==> config.mk <==
export PLATFORM = asap7
export DESIGN_NAME = osc_freq_meter
export DESIGN_NICKNAME = d
export VERILOG_FILES = /design/src/rtl/osc_freq_meter_pkg.sv /design/src/rtl/osc_sync.sv /design/src/rtl/osc_freq_meter.sv
export SDC_FILE = /design/constraint.sdc
export NUM_CORES = 1
export LEC_CHECK = 0
export BUFFER_PORTS_ARGS = -buffer_cell BUFx2_ASAP7_75t_R
export CELL_PAD_IN_SITES_DETAIL_PLACEMENT = 1
export CELL_PAD_IN_SITES_GLOBAL_PLACEMENT = 1
export CORE_UTILIZATION = 45
export CORNER = TC
export DETAILED_ROUTE_END_ITERATION = 16
export PLACE_DENSITY_LB_ADDON = 0.1
export SLEW_MARGIN = 15
export SYNTH_ARGS = -nofsm -noshare
export SYNTH_HDL_FRONTEND = slang
export SYNTH_SLANG_ARGS = --single-unit
==> constraint.sdc <==
# times in ps, capacitances in fF
create_clock -name clk -period 590 [get_ports clk]
set_clock_uncertainty 10 [all_clocks]
set_input_delay 59 -clock clk [delete_from_list [all_inputs] [get_ports clk]]
set_output_delay 59 -clock clk [all_outputs]
set_load 1 [all_outputs]
==> src/rtl/osc_freq_meter_pkg.sv <==
// Shared types and default widths for the oscillator frequency meter.
// No logic; imported by osc_sync and osc_freq_meter.
package osc_freq_meter_pkg;

    typedef enum logic [1:0] {
        IDLE  = 2'd0,
        ARM   = 2'd1,
        COUNT = 2'd2,
        DONE  = 2'd3
    } state_t;

    localparam int CNT_W_DEF       = 16;
    localparam int WIN_W_DEF       = 16;
    localparam int SYNC_STAGES_DEF = 2;

endpackage

==> src/rtl/osc_sync.sv <==
// N-stage resettable synchronizer for an asynchronous oscillator phase (N legal 2..4).
// Latency: N clk cycles from d to q. No backpressure; samples every cycle.
module osc_sync
    import osc_freq_meter_pkg::*;
#(
    parameter int N = SYNC_STAGES_DEF
) (
    input  logic clk,
    input  logic rst,
    input  logic d,
    output logic q
);

    logic [N-1:0] sync_q;
    logic [N-1:0] sync_d;

    always_comb begin
        sync_d = {sync_q[N-2:0], d};
    end

    always_ff @(posedge clk) begin
        if (rst) begin
            sync_q <= '0;
        end else begin
            sync_q <= sync_d;
        end
    end

    assign q = sync_q[N-1];

endmodule

==> src/rtl/osc_freq_meter.sv <==
// Counts rising edges of osc_in over a win_len-cycle gate; OSC_FREQ_METER_CTRL_TAG_EN adds ctrl tagging.
// Latency: res_valid win_len+2 cycles after an accepted start (1 cycle when win_len=0).
// Backpressure: result held in DONE until res_ready; start ignored while busy, never queued.
module osc_freq_meter
    import osc_freq_meter_pkg::*;
#(
    parameter int CNT_W       = CNT_W_DEF,
    parameter int WIN_W       = WIN_W_DEF,
    parameter int SYNC_STAGES = SYNC_STAGES_DEF
) (
    input  logic             clk,
    input  logic             rst,
    input  logic             osc_in,
    input  logic             start,
    input  logic [WIN_W-1:0] win_len,
    output logic             busy,
    output logic             res_valid,
    input  logic             res_ready,
    output logic [CNT_W-1:0] res_count,
    output logic             res_ovf
`ifdef OSC_FREQ_METER_CTRL_TAG_EN
    ,
    input  logic [1:0]       ctrl,
    output logic [1:0]       res_ctrl,
    output logic             res_ctrl_chg
`endif
);

    state_t           state_q, state_d;
    logic             s;
    logic             s_prev_q, s_prev_d;
    logic             edge_det;
    logic [WIN_W-1:0] win_cnt_q, win_cnt_d;
    logic [CNT_W-1:0] cnt_q, cnt_d;
    logic             ovf_q, ovf_d;

    osc_sync #(.N(SYNC_STAGES)) u_sync (
        .clk (clk),
        .rst (rst),
        .d   (osc_in),
        .q   (s)
    );

    assign edge_det = s & ~s_prev_q;

    always_comb begin
        state_d   = state_q;
        s_prev_d  = s;
        win_cnt_d = win_cnt_q;
        cnt_d     = cnt_q;
        ovf_d     = ovf_q;
        case (state_q)
            IDLE: begin
                if (start) begin
                    cnt_d = '0;
                    ovf_d = 1'b0;
                    if (win_len != '0) begin
                        win_cnt_d = win_len;
                        state_d   = ARM;
                    end else begin
                        state_d   = DONE;
                    end
                end
            end
            // One dead cycle so s_prev is settled before the gate opens.
            ARM: state_d = COUNT;
            COUNT: begin
                if (edge_det) begin
                    if (&cnt_q) begin
                        ovf_d = 1'b1;
                    end else begin
                        cnt_d = cnt_q + CNT_W'(1);
                    end
                end
                win_cnt_d = win_cnt_q - WIN_W'(1);
                if (win_cnt_q == WIN_W'(1)) begin
                    state_d = DONE;
                end
            end
            DONE: begin
                if (res_ready) begin
                    state_d = IDLE;
                end
            end
            default: state_d = IDLE;
        endcase
    end

    always_ff @(posedge clk) begin
        if (rst) begin
            state_q   <= IDLE;
            s_prev_q  <= 1'b0;
            win_cnt_q <= '0;
            cnt_q     <= '0;
            ovf_q     <= 1'b0;
        end else begin
            state_q   <= state_d;
            s_prev_q  <= s_prev_d;
            win_cnt_q <= win_cnt_d;
            cnt_q     <= cnt_d;
            ovf_q     <= ovf_d;
        end
    end

    assign busy      = (state_q != IDLE);
    assign res_valid = (state_q == DONE);
    assign res_count = cnt_q;
    assign res_ovf   = ovf_q;

`ifdef OSC_FREQ_METER_CTRL_TAG_EN
    logic [1:0] ctrl_q, ctrl_d;
    logic       chg_q, chg_d;

    always_comb begin
        ctrl_d = ctrl_q;
        chg_d  = chg_q;
        case (state_q)
            IDLE: begin
                if (start) begin
                    ctrl_d = ctrl;
                    chg_d  = 1'b0;
                end
            end
            ARM, COUNT: begin
                if (ctrl != ctrl_q) begin
                    chg_d = 1'b1;
                end
            end
            default: ;
        endcase
    end

    always_ff @(posedge clk) begin
        if (rst) begin
            ctrl_q <= 2'b00;
            chg_q  <= 1'b0;
        end else begin
            ctrl_q <= ctrl_d;
            chg_q  <= chg_d;
        end
    end

    assign res_ctrl     = ctrl_q;
    assign res_ctrl_chg = chg_q;
`endif

endmodule

==> results of run 1 <==
-- cell type report --
type                            instances  share of cell area
Multi-Input combinational cell        167               0.502
Clock buffer                            8              0.0210
Sequential cell                        38               0.306
Timing Repair Buffer                   39              0.0786
Inverter                               36              0.0435
Tap cell                               60              0.0483
-- registers in the layout, summed over array words and instances, names as in the netlist --
name           count
res_count         16
res_ovf            1
s_prev_q           1
state_q            2
u_sync.sync_q      2
win_cnt_q         16
-- metal layers --
layer | up-vias | wire, µm | share of wire | global-route usage
M7 | - | 0 | 0 | 0
M1 | 990 | - | - | -
M3 | 122 | 297 | 0.44 | 0.139
M6 | 0 | 0 | 0 | 0
M5 | 0 | 21 | 0.031 | 0.0250
M2 | 1334 | 305 | 0.46 | 0.193
M4 | 31 | 45 | 0.067 | 0.0251
-- power breakdown --
group | leakage, µW | internal [µW] | total [µW] | switching, µW
sequential | 0.00846 | 81.6 | 87.2 | 5.59
clock | 0.000853 | 20.4 | 46.3 | 25.8
combinational | 0.0198 | 16.7 | 38.5 | 21.8
total | 0.0291 | 119 | 172 | 53.2
-- logic make-up after synthesis --
group	after synthesis
AO/OA/AOI/OAI	80
buffers and inverters	49
flip-flops	38
AND/OR/NAND/NOR	87
-- worst max path at each step --
stage	start	to	slack, ps
final	res_count[1]	res_count[10]	240
after detailed placement	res_count[1]	res_count[5]	243
after global placement	res_count[1]	res_count[5]	248
after floorplan	res_count[1]	res_count[4]	284
after global routing	res_count[1]	res_count[10]	229
after CTS	res_count[1]	res_count[10]	242
-- stage by stage --
step	utilization	hold slack, ps	instance area (µm²)	setup slack [ps]	power (µW)
2_1_floorplan	-	38.9	32.0	284	124
3_3_place_gp	0.523	40.0	35.4	248	129
3_5_place_dp	0.523	39.8	35.4	243	129
4_1_cts	0.534	6.96	36.2	242	173
5_1_grt	0.534	3.31	36.2	229	177
6_report	0.534	8.82	36.2	240	172
-- worst max-delay path, stage by stage, from the launching register on --
cell	delay, ps
DFFHQNx1	75
OR4x1	68
OR4x1	58
AOI21x1	60
OR3x1	36
AND3x1	26
-- synth_stat cells, drive strengths merged, types with 5 or more instances --
cell type / count
DFFHQN: 38
INV: 36
NOR2: 20
AND3: 16
OAI21: 15
BUF: 13
AO21: 12
AO32: 12
OA21: 12
OR3: 12
AND2: 10
AND4: 9
OR4: 8
AOI21: 7
AOI221: 6
OA211: 5
-- cells in the final DEF, fill, tap and decap left out --
cell / n
OA21x2: 12
DFFHQNx1: 38
NAND2x1: 3
AOI21x1: 7
BUFx4f: 1
BUFx2: 45
OR5x1: 2
AND5x1: 3
AND4x1: 9
OA221x2: 2
AND2x2: 10
AO22x1: 2
OAI21x1: 15
AND3x2: 1
AO21x1: 11
NOR2x1: 20
AND3x1: 15
NAND2x2: 1
OR2x2: 2
OAI22x1: 1
AOI221x1: 6
OR4x2: 3
AO21x2: 1
OA211x2: 5
OR3x1: 12
OR4x1: 5
AO31x2: 1
AO221x2: 1
BUFx10: 1
AOI211x1: 4
INVx1: 36
OR2x4: 1
AO32x1: 12
==> impl_metrics.tcl, run 1 <==
set metrics [dict create \
    io_pins 40 \
    track_usage 0.0783 \
    fin_cells 348 \
    synth_top_area_frac 0.346 \
    vias_per_cell 7.12 \
    start_util 0.472 \
    clock.fmax_mhz 2860 \
    synth_warnings 1 \
    min_period_ps 350 \
    drc_errors 0 \
    synth_area_leaders "DFFHQNx1, NOR2x1, OAI21x1" \
    gp_congestion 0.521 \
    place_inst 340 \
    layout-drive-gt1-share 0.302 \
    synth_fa_ha_area_frac 0 \
    fp.dieH_um 10.4 \
    ys_seq_area_frac 0.346 \
    ctsHoldBuffers 0 \
    maxCapViolations 0 \
    setup_viol 0 \
    nFillCells 502 \
    crit_path_end_kind "register" \
    num_vias 2477 \
    grt_max_degree 24 \
    max_slew_margin 0.401 \
    die_w_um 10.4 \
    peakVddDrop_v 0.00139 \
    wire_per_inst_um 1.93 \
    synth_compound_area_frac 0.313 \
    startpoint_type "register" \
    required_ps 621 \
    rr_startpoint "res_count[1]" \
    cts_tree "built" \
    cts_max_path_buffers 2 \
    seq_area_um2 11.1 \
    dpl.hpwl_um 485 \
    holdPathStages 2 \
    finalCritPeriodShare 0.593 \
    antennaDiodeCount 0 \
    cts_buffers 5 \
    synthFlopType "DFFHQNx1" \
    ys_types 33 \
    grt_pass1_vias 2406 \
    p_per_area_mw_per_mm2 4750 \
    synth_cells 254 \
    p_leak_uw 0.0291 \
    worst-path-max-fanout 14 \
    syn_to_final_growth_pct 13.0 \
    coreArea_um2 67.8 \
    tightest_slew_ps 192 \
    multi_input_area_um2 18.2 \
    htree_levels 2 \
    root_buffer "BUFx2" \
    synth_seq_cells 38 \
    drt_pass1_iterations 3 \
    die-area_um2 109 \
    arrival_ps 381 \
    floorplan.rows 30 \
    hold_end "state_q[1]" \
    status "complete, no violations" \
    finalWirelength_um 670 \
    hp-class "in2reg" \
    synth-xor-area-share 0 \
    worstHoldStart "res_ready" \
    yosys.area.top_type "DFFHQNx1" \
    finalMaxSlewViolations 0 \
    path_class "reg2reg" \
    r2r_end "res_count[10]" \
    synth_comb_area_leader "compound AO/OA/AOI/OAI gates" \
    hold_viol 0 \
    synth_area_per_cell_um2 0.126 \
    cts_resized 0 \
    rsz0062_at_grt "no" \
    postCtsSetupRepairBufs 0 \
    rrSetupSlack_ps 240 \
    r2r_cells 5 \
    overflow 0 \
    synthArstFlopShare 0 \
    final_nets 308 \
    port_buffers 39 \
    synthSimpleGateAreaFrac 0.254 \
    drtIter0Drc 65 \
    synth_area_um2 32.0 \
    timing.setup.tns_ps 0 \
    drtAntennaViolNets 0 \
    synth_nets 275 \
    clock_latency_ps 55 \
    cts.sinks 38 \
    grt_pass1_wl_um 1110 \
    clk_pin_slew_ps 39 \
]
Power figures use the tool's default switching activity.
==> run 2, diff against run 1 <==
- ABC_AREA: unset -> 1
- CORE_UTILIZATION: 45 -> 41
- clock period: 590 -> 290 ps (I/O delays scaled with it)
==> impl_metrics.tcl, run 2 <==
set metrics [dict create \
    crit_path_end_kind "register" \
    coreArea_um2 91.3 \
    layout-drive-gt1-share 0.320 \
    cts_max_path_buffers 2 \
    cts_tree "built" \
    gp_congestion 0.576 \
    setup_viol 0 \
    port_buffers 39 \
    grt_pass1_vias 3045 \
    floorplan.rows 35 \
    antennaDiodeCount 0 \
    htree_levels 2 \
    cts_buffers 5 \
    finalCritPeriodShare 0.959 \
    layout_commonest_cell "BUFx2" \
    cts.sinks 38 \
    synth_area_per_cell_um2 0.114 \
    io_pins 40 \
    drt_pass1_iterations 4 \
    die_w_um 11.7 \
    fin_cells 482 \
    track_usage 0.0750 \
    hold_viol 0 \
    synth_seq_cells 38 \
    ys_types 27 \
    synthArstFlopShare 0 \
    synth_area_um2 38.8 \
    maxCapViolations 0 \
    timing.setup.tns_ps 0 \
    synth_cells 341 \
    synth_nets 362 \
    drtAntennaViolNets 0 \
    path_class "reg2reg" \
    rrSetupSlack_ps 12 \
    finalMaxSlewViolations 0 \
    synth_area_leaders "DFFHQNx1, NAND2x1, NOR2x1" \
    hp-class "in2reg" \
    finalWorstSetupSlack_ps 12.0 \
    arrival_ps 310 \
    p_leak_uw 0.0399 \
    clk_pin_slew_ps 41 \
    place_inst 468 \
    synth_top_cells_by_count "NAND2x1, NOR2x1, INVx1, DFFHQNx1, AOI21x1" \
    pre_cts_ws_ps 13.1 \
    worst-path-max-fanout 6 \
    ys_seq_area_frac 0.285 \
    startpoint_type "register" \
    drc_errors 0 \
    max_slew_margin 0.699 \
    final_area_um2 46.8 \
    final_nets 432 \
    required_ps 322 \
    layout_common_cells "BUFx2, NOR2x1, NAND2x1, INVx1, DFFHQNx1" \
    die-area_um2 138 \
    grt_max_degree 21 \
    status "complete, no violations" \
    dpl-instance-area_um2 45.4 \
    tightest_slew_ps 96.3 \
    synth_warnings 1 \
    synth_top_area_frac 0.285 \
    peakVddDrop_v 0.00345 \
    synthFlopType "DFFHQNx1" \
    finalWirelength_um 814 \
    dpl.hpwl_um 666 \
    start_util 0.425 \
    clock_latency_ps 55 \
    clock.fmax_mhz 3600 \
    root_buffer "BUFx2" \
    min_period_ps 278 \
    syn_to_final_growth_pct 20.5 \
    vias_per_cell 6.02 \
    p_per_area_mw_per_mm2 9990 \
    finalPower_uw 467 \
    drtIter0Drc 45 \
    yosys.area.top_type "DFFHQNx1" \
    overflow 0 \
    wire_per_inst_um 1.69 \
    fp.dieH_um 11.7 \
    num_vias 2902 \
    grt_pass1_wl_um 1330 \
]
run 2: critical path, cell delays in order (launching register included):
cell	delay (ps)
DFFHQNx1	70
INVx1	23
OA21x2	34
NAND2x1	15
AOI21x1	17
NOR2x2	25
BUFx6f	27
BUFx6f	18
OAI21x1	10
AOI21x1	14
run 2: kinds of logic (layout without fill, tap and decap cells):
group           after synthesis  count (layout)  share of synthesized area
flops                        38              38                      0.285
xor+xnor                      4               4                     0.0165
compound gates               94              94                      0.262
buf+inv                      62             133                     0.0860
simple gates                143             143                      0.350
run 2: worst paths after layout:
kind	start	endpoint	depth (start not counted)
setup reg to reg	state_q[1]	res_count[6]	9
hold reg to reg	u_sync.sync_q[0]	u_sync.sync_q[1]	1
setup / recovery	state_q[1]	res_count[6]	9
hold / removal	rst	res_count[14]	2
run 2: cell type report:
class	count	area (µm²)
Timing Repair Buffer	74	5.95
Clock buffer	7	0.875
Clock inverter	1	0.0729
Multi-Input combinational cell	241	24.4
Sequential cell	38	11.1
Fill cell	731	44.6
Inverter	51	2.35
Tap cell	70	2.04
run 2: repair_timing:
action	in CTS	in global routing
hold buffers	5	0
setup buffers	0	1
gates resized for setup	0	0
endpoints found under the hold margin	4	0
endpoints found under the setup margin	0	3
run 2: through the flow:
step	util	hold WS (ps)
6_report	0.512	0.917
5_1_grt	0.512	0.341
4_1_cts	0.511	0.397
3_5_place_dp	0.497	39.5
3_3_place_gp	0.497	39.2
2_1_floorplan	-	26.1
run 2: report_power, final:
part           internal [µW]  switching (µW)  leakage (µW)
clock network           56.5            57.5       0.00120
logic                   72.6            97.9        0.0303
registers                171            11.6       0.00847
total                    300             167        0.0399
run 2: metal layers:
layer | vias up | wire, µm | track usage
M1 | 1231 | - | -
M2 | 1576 | 326 | 0.153
M3 | 68 | 429 | 0.170
M4 | 27 | 30 | 0.0165
M5 | 0 | 27 | 0.0207
M6 | 0 | 0 | 0
M7 | - | 0 | 0
